==> src/rtl/risc16ba_mmio_pkg.sv <==
// Shared constants and types for the risc16ba I/O window.
// Offsets are byte offsets inside the 16-byte window.
package risc16ba_mmio_pkg;

  localparam logic [3:0] OFF_LED        = 4'h0;
  localparam logic [3:0] OFF_LED2       = 4'h2;
  localparam logic [3:0] OFF_CYC_LO     = 4'h4;
  localparam logic [3:0] OFF_CYC_HI     = 4'h6;
  localparam logic [3:0] OFF_TMR_RELOAD = 4'h8;
  localparam logic [3:0] OFF_TMR_CTRL   = 4'hA;
  localparam logic [3:0] OFF_TMR_COUNT  = 4'hC;

  localparam int CTRL_EN   = 0;
  localparam int CTRL_AUTO = 1;
  localparam int CTRL_IE   = 2;
  localparam int CTRL_EXP  = 8;

  typedef enum logic {
    IDLE = 1'b0,
    RUN  = 1'b1
  } tmr_state_e;

endpackage

==> src/rtl/risc16ba_timer.sv <==
// Countdown timer: reload/ctrl registers, prescaler,
// count, run state and sticky expiry flag.
module risc16ba_timer
  import risc16ba_mmio_pkg::*;
#(
  parameter int unsigned PRESCALE = 25
) (
  input  logic        clk,
  input  logic        rst,
  input  logic        reload_we0_i,
  input  logic        reload_we1_i,
  input  logic        ctrl_we0_i,
  input  logic        ctrl_we1_i,
  input  logic [15:0] wdata_i,
  output logic [15:0] reload_o,
  output logic [15:0] ctrl_o,
  output logic [15:0] count_o,
  output logic        irq_o
);

  localparam logic [15:0] PS_MAX = 16'(PRESCALE - 1);

  tmr_state_e  state_q, state_d;
  logic [15:0] reload_q, reload_d;
  logic [15:0] count_q, count_d;
  logic [15:0] presc_q, presc_d;
  logic        en_q, en_d;
  logic        auto_q, auto_d;
  logic        ie_q, ie_d;
  logic        exp_q, exp_d;
  logic        tick;

  assign tick = (state_q == RUN) && (presc_q == PS_MAX);

  always_comb begin
    state_d  = state_q;
    reload_d = reload_q;
    count_d  = count_q;
    presc_d  = presc_q;
    en_d     = en_q;
    auto_d   = auto_q;
    ie_d     = ie_q;
    exp_d    = exp_q;

    if (reload_we0_i) reload_d[15:8] = wdata_i[15:8];
    if (reload_we1_i) reload_d[7:0]  = wdata_i[7:0];

    if (ctrl_we1_i) begin
      en_d   = wdata_i[CTRL_EN];
      auto_d = wdata_i[CTRL_AUTO];
      ie_d   = wdata_i[CTRL_IE];
    end
    if (ctrl_we0_i && wdata_i[CTRL_EXP]) exp_d = 1'b0;

    unique case (state_q)
      IDLE: begin
        if (ctrl_we1_i && wdata_i[CTRL_EN]) begin
          state_d = RUN;
          count_d = reload_d;
          presc_d = '0;
        end
      end
      RUN: begin
        if (ctrl_we1_i && !wdata_i[CTRL_EN]) begin
          state_d = IDLE;
        end else begin
          presc_d = tick ? '0 : presc_q + 16'd1;
          if (tick) begin
            if (count_q != '0) begin
              count_d = count_q - 16'd1;
            end else begin
              // expiry set overrides a same-cycle clear
              exp_d = 1'b1;
              if (auto_q) begin
                count_d = reload_d;
              end else begin
                en_d    = 1'b0;
                state_d = IDLE;
              end
            end
          end
        end
      end
      default: state_d = IDLE;
    endcase
  end

  always_ff @(posedge clk or negedge rst) begin
    if (!rst) begin
      state_q  <= IDLE;
      reload_q <= '0;
      count_q  <= '0;
      presc_q  <= '0;
      en_q     <= 1'b0;
      auto_q   <= 1'b0;
      ie_q     <= 1'b0;
      exp_q    <= 1'b0;
    end else begin
      state_q  <= state_d;
      reload_q <= reload_d;
      count_q  <= count_d;
      presc_q  <= presc_d;
      en_q     <= en_d;
      auto_q   <= auto_d;
      ie_q     <= ie_d;
      exp_q    <= exp_d;
    end
  end

  always_comb begin
    ctrl_o            = '0;
    ctrl_o[CTRL_EN]   = en_q;
    ctrl_o[CTRL_AUTO] = auto_q;
    ctrl_o[CTRL_IE]   = ie_q;
    ctrl_o[CTRL_EXP]  = exp_q;
  end

  assign reload_o = reload_q;
  assign count_o  = count_q;
  assign irq_o    = exp_q & ie_q;

endmodule

==> src/rtl/risc16ba_mmio.sv <==
// Data-bus decoder for the risc16ba core: I/O window with LEDs,
// cycle counter and timer; everything else passes to memory.
module risc16ba_mmio
  import risc16ba_mmio_pkg::*;
#(
  parameter int unsigned PRESCALE = 25,
  parameter logic [15:0] IO_BASE  = 16'h0200
) (
  input  logic        clk,
  input  logic        rst,
  input  logic [15:0] daddr,
  input  logic [15:0] ddout,
  input  logic        doe,
  input  logic        dwe0,
  input  logic        dwe1,
  output logic [15:0] ddin,
  output logic [15:0] mem_addr,
  output logic [15:0] mem_wdata,
  output logic        mem_oe,
  output logic        mem_we0,
  output logic        mem_we1,
  input  logic [15:0] mem_rdata,
  output logic [23:0] led,
  output logic        irq
);

  logic        io_hit;
  logic [3:0]  off;
  logic        unused_addr0;
  logic        io_we0, io_we1, io_rd;
  logic [23:0] led_q, led_d;
  logic [31:0] cyc_q, cyc_d;
  logic [15:0] cyc_hi_q, cyc_hi_d;
  logic [15:0] rd_data;
  logic [15:0] tmr_reload, tmr_ctrl, tmr_count;

  assign io_hit       = (daddr[15:4] == IO_BASE[15:4]);
  assign off          = {daddr[3:1], 1'b0};
  assign unused_addr0 = daddr[0];

  assign io_we0 = io_hit & dwe0;
  assign io_we1 = io_hit & dwe1;
  assign io_rd  = io_hit & doe;

  assign mem_addr  = daddr;
  assign mem_wdata = ddout;
  assign mem_oe    = doe  & ~io_hit;
  assign mem_we0   = dwe0 & ~io_hit;
  assign mem_we1   = dwe1 & ~io_hit;

  always_comb begin
    led_d    = led_q;
    cyc_d    = cyc_q + 32'd1;
    cyc_hi_d = cyc_hi_q;
    if (io_we0 && off == OFF_LED)  led_d[15:8]  = ddout[15:8];
    if (io_we1 && off == OFF_LED)  led_d[7:0]   = ddout[7:0];
    if (io_we1 && off == OFF_LED2) led_d[23:16] = ddout[7:0];
    // high half frozen by the low-half read for a coherent pair
    if (io_rd && off == OFF_CYC_LO) cyc_hi_d = cyc_q[31:16];
  end

  always_ff @(posedge clk or negedge rst) begin
    if (!rst) begin
      led_q    <= '0;
      cyc_q    <= '0;
      cyc_hi_q <= '0;
    end else begin
      led_q    <= led_d;
      cyc_q    <= cyc_d;
      cyc_hi_q <= cyc_hi_d;
    end
  end

  risc16ba_timer #(
    .PRESCALE(PRESCALE)
  ) u_timer (
    .clk         (clk),
    .rst         (rst),
    .reload_we0_i(io_we0 && off == OFF_TMR_RELOAD),
    .reload_we1_i(io_we1 && off == OFF_TMR_RELOAD),
    .ctrl_we0_i  (io_we0 && off == OFF_TMR_CTRL),
    .ctrl_we1_i  (io_we1 && off == OFF_TMR_CTRL),
    .wdata_i     (ddout),
    .reload_o    (tmr_reload),
    .ctrl_o      (tmr_ctrl),
    .count_o     (tmr_count),
    .irq_o       (irq)
  );

  always_comb begin
    rd_data = '0;
    if (io_rd) begin
      unique case (1'b1)
        (off == OFF_LED):        rd_data = led_q[15:0];
        (off == OFF_LED2):       rd_data = {8'h00, led_q[23:16]};
        (off == OFF_CYC_LO):     rd_data = cyc_q[15:0];
        (off == OFF_CYC_HI):     rd_data = cyc_hi_q;
        (off == OFF_TMR_RELOAD): rd_data = tmr_reload;
        (off == OFF_TMR_CTRL):   rd_data = tmr_ctrl;
        (off == OFF_TMR_COUNT):  rd_data = tmr_count;
        default:                 rd_data = '0;
      endcase
    end
  end

  assign ddin = io_hit ? rd_data : mem_rdata;
  assign led  = led_q;

endmodule
==> config.mk <==
export PLATFORM = ihp-sg13g2
export DESIGN_NAME = risc16ba_mmio
export DESIGN_NICKNAME = d
export VERILOG_FILES = /design/src/rtl/risc16ba_mmio_pkg.sv /design/src/rtl/risc16ba_timer.sv /design/src/rtl/risc16ba_mmio.sv
export SDC_FILE = /design/constraint.sdc
export NUM_CORES = 1
export LEC_CHECK = 0
export BUFFER_PORTS_ARGS = -buffer_cell sg13g2_buf_2
export CAP_MARGIN = 20
export CORE_ASPECT_RATIO = 0.7
export CORE_UTILIZATION = 49
export CTS_CLUSTER_SIZE = 8
export DETAILED_ROUTE_END_ITERATION = 8
export GPL_ROUTABILITY_DRIVEN = 0
export PLACE_DENSITY = 0.72
export SETUP_SLACK_MARGIN = 0.2
export SKIP_CTS_REPAIR_TIMING = 1
export SLEW_MARGIN = 20
export SYNTH_ARGS = -nofsm -noshare
export SYNTH_HDL_FRONTEND = slang
export SYNTH_SLANG_ARGS = --single-unit
==> constraint.sdc <==
create_clock -name clk -period 3.4 [get_ports clk]
set_clock_uncertainty 0.1 [all_clocks]
set_input_delay 0.34 -clock clk [delete_from_list [all_inputs] [get_ports clk]]
set_output_delay 0.34 -clock clk [all_outputs]
set_load 0.01 [all_outputs]
==> qor.yml, run 1 <==
setup_path:
  path_cells: "nand4_1 -> nor4_2 -> nand4_1 -> nor3_1 -> nand3_1 -> xnor2_1"
  crit_top_cell: "nand4_1"
  crit_required_ns: 3.54
  slowest_stage: "nand4_1"
  r2r-start: "cyc_q[0]$_DFF_PN0_"
  end_kind: "flip-flop"
  rr_endpoint: "cyc_q[31]$_DFF_PN0_"
  critical_path_arrival_ns: 2.35
  rr_worst_depth: 6
  crit_fanout: 8
  path_class: "reg -> reg"
  reg2reg_slack_ns: 1.19
  cp-start-kind: "flip-flop"
  crit_path_max_incr_delay_ns: 0.52
cts:
  root_buffer: "buf_8"
  htree_levels: 5
  clk_pin_slew_ns: 0.02
  clkLatencyLatePin_ns: 0.36
  cts.sinks: 125
  cts_buffers: 49
  tritoncts: "done"
  cts_max_path_buffers: 3
logic_synthesis:
  syn_area_um2: 12600
  yosysTopAreaCell: "dfrbpq_1"
  syn_area_per_cell_um2: 17.6
  synth_top_cell_area_share_pct: 48.7
  synth_cell_types: 32
  postSynthCellCount: 716
  synthTopCellsByArea: "dfrbpq_1 (49%), mux2_1 (10%), o21ai_1 (4.2%), buf_1 (3.6%), nand2_1 (3.2%)"
  ys_seq_area_share_pct: 48.7
  synth_fp_nets: 769
  ys.warnings.count: 1
  ys_seq_elements: 125
place:
  dp.cells: 817
  dp_hpwl_um: 22200
  portBuffers: 126
grt:
  grt_pass1_vias: 6046
  antenna_found_initial: 0
  grt_first_pass_wirelength_um: 43500
  grt_max_degree: 17
  grt_overflow: 0
  track_usage_pct: 9.87
timing:
  period_minus_slack_ns: 2.21
  setup_viol_count_final: 0
  relSlewSlack_pct: 79.7
  tns_ns: 0
  tightest_slew_ns: 0.508
  drv_fanout: 1
  hold_violations: 0
  timing.hold.ws_ns: 0.0900
  rsz0062_at_grt: "no"
  max_freq_mhz: 453
  fin_crit_sh_pct: 64.9
  final_max_slew_viol_count: 0
drt:
  drt_pass1_iterations: 5
  drtIter0Drc: 489
  detail_route.drc_violations: 0
  wl_per_cell_um: 32.9
  avgViaCountPerCell: 6.77
  wirelength_um: 28600
  antenna_left: 0
  num_vias: 5879
run_status:
  status: "complete, but fails checks"
  violations: "max-fanout violations"
pwr:
  p_leak_nw: 757
  swShare_pct: 16.5
  power_density_nw_per_um2: 281
  p_int_w: 0.00350
  power_w: 0.00419
  clkPwrFrac_pct: 46.7
  vdd_ir_drop_max_uv: 4340
  p_switching_w: 0.000689
  power_frac_comb_pct: 4.2
  seqPwrFrac_pct: 49.1
floorplanning:
  fp.dieArea_um2: 38300
  row_count: 35
  io-pin-count: 129
  nWellTaps: 0
  core_area_um2: 25300
  die_w_um: 226
  fp.dieH_um: 169
  start_util_pct: 49.7
min_path:
  holdPathStages: 2
  hold_path_class: "in -> reg"
  hold_start: "ddout[13]"
  worst_hold_path.endpoint: "led[13]$_DFFE_PN0P_"
run:
  max_cap_viol_count: 0
layout:
  area_growth_pct: 18.8
  drive_above_1_share_pct: 21.1
  mostFrequentLayoutCells: "buf_2 (126), dfrbpq_1 (125), mux2_1 (71)"
  final_common_cell: "buf_2"
  antenna_cells: 0
  layout.cells.non_filler: 869
  nets: 921
## sequential cells by signal (all words and copies together), names as in the netlist
register	count
u_timer.exp_q	1
cyc_q	32
u_timer.ie_q	1
u_timer.presc_q	16
cyc_hi_q	16
u_timer.state_q	1
u_timer.auto_q	1
u_timer.en_q	1
u_timer.reload_o	16
u_timer.count_o	16
led	24
## area by class of cell
type                            instances  area [µm²]
Clock buffer                           49        1500
Clock inverter                          3        16.3
Multi-Input combinational cell        479        5570
Sequential cell                       125        6120
Fill cell                            1264       10300
Timing Repair Buffer                  182        1550
Inverter                               31         169
## per-layer routing
layer / GRT usage (%) / vias to the layer above / wire (µm)
Metal5: 0 / - / 4
Metal3: 17.3 / 187 / 14000
Metal4: 0.116 / 2 / 990
Metal1: - / 2914 / -
Metal2: 22.6 / 2776 / 13600
## worst max path at each step
stage / depth (start not counted) / startpoint / slack [ns] / to
after CTS: 6 / cyc_q[0]$_DFF_PN0_ / 1.15 / cyc_q[31]$_DFF_PN0_
after global placement: 9 / daddr[10] / 1.24 / u_timer.presc_q[10]$_DFFE_PN0P_
final: 6 / cyc_q[0]$_DFF_PN0_ / 1.19 / cyc_q[31]$_DFF_PN0_
after floorplan: 6 / daddr[3] / 1.63 / ddin[8]
after global routing: 6 / cyc_q[0]$_DFF_PN0_ / 0.99 / cyc_q[31]$_DFF_PN0_
after detailed placement: 9 / daddr[10] / 1.20 / u_timer.presc_q[10]$_DFFE_PN0P_
## per-stage QoR
stage,cell area [µm²],util [%],setup WS [ns]
after detailed placement,13400,53.1,1.20
after global routing,14900,59.1,0.994
after global placement,13400,53.1,1.24
after floorplan,12600,-,1.63
after CTS,14900,59.1,1.15
final,14900,59.1,1.19
## critical path, delay by kind of cell, from the launching register on
family,cells,cell delay (ns)
simple gates,5,1.61
flops,1,0.25
xor+xnor,1,0.11
## synthesized netlist by cell type
| cell type | count |
|---|---|
| a21o_1 | 19 |
| a21oi_1 | 24 |
| a21oi_2 | 1 |
| a221oi_1 | 4 |
| a22oi_1 | 30 |
| and2_1 | 12 |
| and3_1 | 8 |
| and4_1 | 7 |
| buf_1 | 62 |
| buf_2 | 11 |
| buf_4 | 3 |
| buf_8 | 5 |
| dfrbpq_1 | 125 |
| inv_1 | 31 |
| mux2_1 | 71 |
| mux4_1 | 7 |
| nand2_1 | 56 |
| nand2b_1 | 7 |
| nand3_1 | 39 |
| nand3b_1 | 4 |
| nand4_1 | 17 |
| nor2_1 | 37 |
| nor2b_1 | 11 |
| nor3_1 | 13 |
| nor3_2 | 2 |
| nor4_1 | 8 |
| nor4_2 | 5 |
| o21ai_1 | 58 |
| or2_1 | 4 |
| or4_1 | 4 |
| xnor2_1 | 20 |
| xor2_1 | 11 |
## power by group through the flow
stage	clock [W]	sequential (W)	combinational (W)
after global routing	0.00204	0.00206	0.000190
final	0.00196	0.00206	0.000175
after detailed placement	0	0.00207	0.000173
after CTS	0.00196	0.00206	0.000175
after global placement	0	0.00207	0.000169
after floorplan	0	0.00206	0.0000996
## cells by family after synthesis
group | count (synthesis) | share of synthesized area (%)
xor gates and xnor gates | 31 | 3.58
DFF | 125 | 48.7
and+or+nand+nor | 234 | 17.3
buffers and inverters | 112 | 7.00
muxes | 78 | 12.4
AOI/OAI and AO/OA | 136 | 11.0
Note: power is estimated with default switching activity, not from simulation.
==> inputs of run 2 (changes only) <==
PLACE_DENSITY = 0.75   (was 0.72)
clock period = 1.96 ns   (was 3.4 ns; I/O delays follow)
==> qor.yml, run 2 (synthesis results as in run 1) <==
grt:
  grt_overflow: 0  # unchanged
  grt_use_metal4_pct: 0.255  # +0.14 points
  use_metal2_pct: 22.0  # -0.70 points
  grt-busiest-layer: "Metal2"
  grt_max_degree: 17  # unchanged
  track_usage_pct: 9.79  # -0.079 points
  grt_pass1_vias: 6143  # +1.6%
  metal3_usage_pct: 17.4  # +0.15 points
  antenna_found_initial: 0  # unchanged
  grt_first_pass_wirelength_um: 43000  # -1.1%
layout:
  largest-register: "cyc_q"
  nets: 969  # +5.2%
  post-route-util_pct: 61.4  # +2.3 points
  largest_register_ffs: 32  # unchanged
  layout.cells.non_filler: 917  # +5.5%
  mostFrequentLayoutCells: "buf_2 (134), dfrbpq_1 (125), buf_1 (76)"
  antenna_cells: 0  # unchanged
  drive_above_1_share_pct: 21.6  # +0.53 points
  final_common_cell: "buf_2"
  area_growth_pct: 23.4
  fillerInstances: 1218  # -3.6%
drt:
  drtIter0Drc: 386  # -21%
  avgViaCountPerCell: 6.57  # -2.8%
  drt_pass1_iterations: 5  # unchanged
  antenna_left: 0  # unchanged
  detail_route.drc_violations: 0  # unchanged
  drt-metal2-wl_um: 13800  # +1.1%
  wirelength_um: 28700  # +0.31%
  dr_wl_metal3_um: 14100  # +0.74%
  dr_wl_metal4_um: 801  # -19%
  wl_per_cell_um: 31.3  # -4.9%
  num_vias: 6027  # +2.5%
timing:
  tightest_slew_ns: 0.340  # -0.167 ns
  drv_fanout: 1  # unchanged
  fin_crit_sh_pct: 85.2
  max_freq_mhz: 599
  hold_violations: 0  # unchanged
  setup_viol_count_final: 0  # unchanged
  final_max_slew_viol_count: 0  # unchanged
  period_minus_slack_ns: 1.67
  relSlewSlack_pct: 86.4  # +6.7 points
  rsz0062_at_grt: "yes"
  fin_ws_ns: 0.291  # -0.901 ns
  tns_ns: 0  # unchanged
setup_path:
  critPathBufInv: 3  # +3
  crit_top_cell: "buf_2"
  crit_required_ns: 1.66  # -1.88 ns
  critical_path_arrival_ns: 1.37  # -0.98 ns
  crit_fanout: 7  # -1
  end_kind: "primary output"
  path_cells: "buf_2 -> nor4_2 -> and4_1 -> nand2_2 -> buf_1 -> o21ai_1 -> buf_2"
  slowest_stage: "and4_1"
  crit_path_max_incr_delay_ns: 0.27  # -0.25 ns
  path_class: "in -> out"
  path_delay_family: "simple AND/OR/NAND/NOR gates"
  cp-start-kind: "input pin"
  reg2reg_slack_ns: 0.30  # -0.89 ns
cts:
  htree_levels: 5  # unchanged
  root_buffer: "buf_8"
  clk_pin_slew_ns: 0.02  # about the same
  tritoncts: "done"
  cts.sinks: 125  # unchanged
  cts_max_path_buffers: 3  # unchanged
  clkLatencyLatePin_ns: 0.37  # about the same
  cts_buffers: 49  # unchanged
place:
  place_ws_ns: 0.153  # -1.05 ns
  portBuffers: 126  # unchanged
  dp.cells: 844  # +3.3%
  dp_hpwl_um: 21600  # -2.6%
run_status:
  status: "complete, but fails checks"
  violations: "max-fanout violations"
pwr:
  swShare_pct: 16.5  # +0.057 points
  power_frac_comb_pct: 4.5  # +0.3 points
  power_density_nw_per_um2: 470  # +68%
  p_int_w: 0.00609  # +74%
  p_switching_w: 0.00120  # +75%
  p_leak_nw: 735  # -2.9%
  vdd_ir_drop_max_uv: 13100  # +200%
  power_w: 0.00730  # +74%
  seqPwrFrac_pct: 49.0  # about the same
  clkPwrFrac_pct: 46.5  # -0.2 points
floorplanning:
  core_area_um2: 25300  # unchanged
  nWellTaps: 0  # unchanged
  row_count: 35  # unchanged
  io-pin-count: 129  # unchanged
  die_w_um: 226  # unchanged
  fp.dieArea_um2: 38300  # unchanged
  start_util_pct: 49.7  # unchanged
  fp.dieH_um: 169  # unchanged
run:
  max_cap_viol_count: 0  # unchanged
min_path:
  hold_path_class: "in -> reg"
==> run 2: changes by cell type in the layout (fill, tap and decap cells not counted), sizes merged <==
cell | previous run | this run
dlygate4sd3 | 0 | 18
buf | 231 | 261
==> run 2: layout make-up <==
cell class,count,area [µm²],area share [%]
sequential,125,6120,39.5
multi-input combinational,479,5600,36.1
timing repair buffer,230,2100,13.5
clock buffer,49,1500,9.69
inverter,31,169,1.09
clock inverter,3,16.3,0.105
==> run 2: final timing paths <==
kind	start	to	depth (start not counted)
worst min register to register	cyc_q[31]$_DFF_PN0_	cyc_q[31]$_DFF_PN0_	1
max in group asynchronous	rst	led[13]$_DFFE_PN0P_	5
worst min-delay path	dwe0	u_timer.exp_q$_DFF_PN0_	4
worst max-delay path	daddr[10]	ddin[6]	7
worst max register to register	cyc_q[12]$_DFF_PN0_	cyc_q[28]$_DFF_PN0_	8
min in group asynchronous	rst	u_timer.count_o[3]$_DFFE_PN0P_	2
==> run 2: metal layers <==
layer	vias up	share of wire, %
Metal3	169	49
Metal1	3015	-
Metal2	2835	48
Metal5	-	0.094
Metal4	8	2.8
==> run 2: through the flow <==
stage	hold WS, ns	area [µm²]
after global placement	0.170	13600
final	0.0347	15500
after global routing	0.0246	15500
after floorplan	0.160	12600
after detailed placement	0.175	13600
after CTS	-0.0750	15200
==> run 2: worst reg2reg max path: cells and delay by family, from the launching register on <==
| kind | cells | stage delay (ns) |
|---|---|---|
| AND/OR/NAND/NOR | 5 | 0.84 |
| XOR/XNOR | 1 | 0.10 |
| flip-flops | 1 | 0.23 |
| buffers and inverters | 2 | 0.27 |
==> run 2: power groups by stage <==
stage	combinational (W)	clock, W	sequential, W
finish	0.000329	0.00340	0.00357
global route	0.000357	0.00354	0.00358
CTS	0.000305	0.00340	0.00357
detailed placement	0.000301	0	0.00360
global placement	0.000298	0	0.00359
floorplan	0.000173	0	0.00358
==> inputs of run 3 (changes only) <==
PLACE_DENSITY = default   (was 0.75)
PLACE_DENSITY_LB_ADDON = 0.08   (was default)
==> qor.yml, run 3 (synthesis results as in run 1) <==
setup_path:
  critical_path_arrival_ns: 1.39  # +0.02 ns
  startpoint: "daddr[10]"
  path_cells: "buf_2 -> nor4_2 -> and4_2 -> nand2_1 -> buf_1 -> buf_1 -> o21ai_1 -> buf_2"
  crit_path_max_incr_delay_ns: 0.26  # about the same
  crit_required_ns: 1.66  # about the same
  slowest_stage: "and4_2"
  crit_fanout: 7  # unchanged
  r2r-start: "u_timer.count_o[1]$_DFFE_PN0P_"
  end_kind: "primary output"
  path_class: "in -> out"
  cp-start-kind: "input pin"
timing:
  final_max_slew_viol_count: 0  # unchanged
  tns_ns: 0  # unchanged
  rsz0062_at_grt: "yes"
  fin_crit_sh_pct: 86.0  # +0.85 points
  setup_viol_count_final: 0  # unchanged
  max_freq_mhz: 593  # -0.99%
  timing.hold.ws_ns: 0.000136  # -0.0346 ns
  hold_violations: 0  # unchanged
  relSlewSlack_pct: 85.5  # -0.92 points
  tightest_slew_ns: 0.364  # +0.0231 ns
  period_minus_slack_ns: 1.69  # +0.0167 ns
  drv_fanout: 1  # unchanged
drt:
  drt_pass1_iterations: 4  # -1
  drtIter0Drc: 337  # -13%
  drt-metal2-wl_um: 14300  # +3.5%
  wirelength_um: 29700  # +3.4%
  num_vias: 6013  # -0.23%
  dr_wl_metal3_um: 14500  # +3.0%
  wl_per_cell_um: 32.1  # +2.5%
  dr_wl_metal4_um: 898  # +12%
  avgViaCountPerCell: 6.50  # -1.1%
  detail_route.drc_violations: 0  # unchanged
  highest_layer: "Metal4"
  antenna_left: 0  # unchanged
grt:
  grt_pass1_vias: 6203  # +0.98%
  antenna_found_initial: 0  # unchanged
  grt_max_degree: 17  # unchanged
  grt_overflow: 0  # unchanged
  grt_first_pass_wirelength_um: 44500  # +3.6%
  track_usage_pct: 10.2  # +0.40 points
cts:
  root_buffer: "buf_8"
  cts.sinks: 125  # unchanged
  clk_pin_slew_ns: 0.03  # about the same
  cts_buffers: 49  # unchanged
  tritoncts: "done"
  clkLatencyLatePin_ns: 0.37  # about the same
  cts_max_path_buffers: 3  # unchanged
  htree_levels: 5  # unchanged
floorplanning:
  fp.dieH_um: 169  # unchanged
  nWellTaps: 0  # unchanged
  io-pin-count: 129  # unchanged
  die_w_um: 226  # unchanged
  core_area_um2: 25300  # unchanged
  fp.dieArea_um2: 38300  # unchanged
  row_count: 35  # unchanged
  start_util_pct: 49.7  # unchanged
min_path:
  hold_start: "dwe1"
  hold_path_class: "in -> reg"
pwr:
  p_leak_nw: 720  # -2.1%
  vdd_ir_drop_max_uv: 8290  # -37%
  power_density_nw_per_um2: 468  # -0.56%
run_status:
  status: "complete, but fails checks"
  violations: "max-fanout violations"
layout:
  final_common_cell: "buf_2"
  register_area_um2: 6120  # unchanged
  mostFrequentLayoutCells: "buf_2 (138), dfrbpq_1 (125), buf_1 (79)"
  multi_input_area_um2: 5620  # +0.19%
  post-route-util_pct: 61.7  # +0.32 points
  area_growth_pct: 24.1
  fillerInstances: 1269  # +4.2%
  nets: 977  # +0.83%
  post-route-cell-area_um2: 15600  # +0.53%
  antenna_cells: 0  # unchanged
  largest-register: "cyc_q"
  drive_above_1_share_pct: 22.3  # +0.68 points
  largest_register_ffs: 32  # unchanged
run:
  max_cap_viol_count: 0  # unchanged
place:
  portBuffers: 126  # unchanged
  placed_cell_area_um2: 13700  # +0.35%
  dp_hpwl_um: 23100  # +6.9%
## run 3: critical path: cells and delay by family
kind | cells | cell delay (ns)
buffers and inverters | 4 | 0.51
and+or+nand+nor | 3 | 0.54
AOI/OAI and AO/OA | 1 | 0.13
## run 3: per-stage QoR
step | setup slack, ns | std cells | total power (W)
6_report | 0.274 | 925 | 0.00730
5_1_grt | 0.184 | 925 | 0.00748
4_1_cts | 0.196 | 902 | 0.00729
3_5_place_dp | 0.123 | 850 | 0.00391
3_3_place_gp | 0.162 | 850 | 0.00390
2_1_floorplan | 0.378 | 716 | 0.00375
## run 3: final timing paths
check                                                  to  slack [ns]  cells past startpoint
setup / recovery                                  ddin[6]        0.27                      8
hold / removal                        led[16]$_DFFE_PN0P_      0.0001                      3
setup reg to reg           u_timer.count_o[7]$_DFFE_PN0P_        0.29                      7
hold reg to reg                       cyc_q[31]$_DFF_PN0_        0.19                      1
max in group asynchronous              led[2]$_DFFE_PN0P_        0.71                      5
min in group asynchronous  u_timer.presc_q[7]$_DFFE_PN0P_        0.37                      2
## run 3: report_power, final
group / internal (W) / switching, W
registers: 0.00352 / 0.0000558
logic: 0.000157 / 0.000176
clock network: 0.00242 / 0.000968
total: 0.00609 / 0.00120
## run 3: layout make-up
class	count	share of cell area [%]
repair buffers	238	13.9
clock buffers	49	9.64
flip-flops and latches	125	39.3
clock inverters	3	0.105
inverters	31	1.08
multi-input cells	479	36.0
## run 3: metal layers
| metal | vias up | global-route usage (%) |
|---|---|---|
| Metal5 | - | 0 |
| Metal4 | 0 | 0.0579 |
| Metal3 | 169 | 17.8 |
| Metal2 | 2814 | 23.5 |
| Metal1 | 3030 | - |
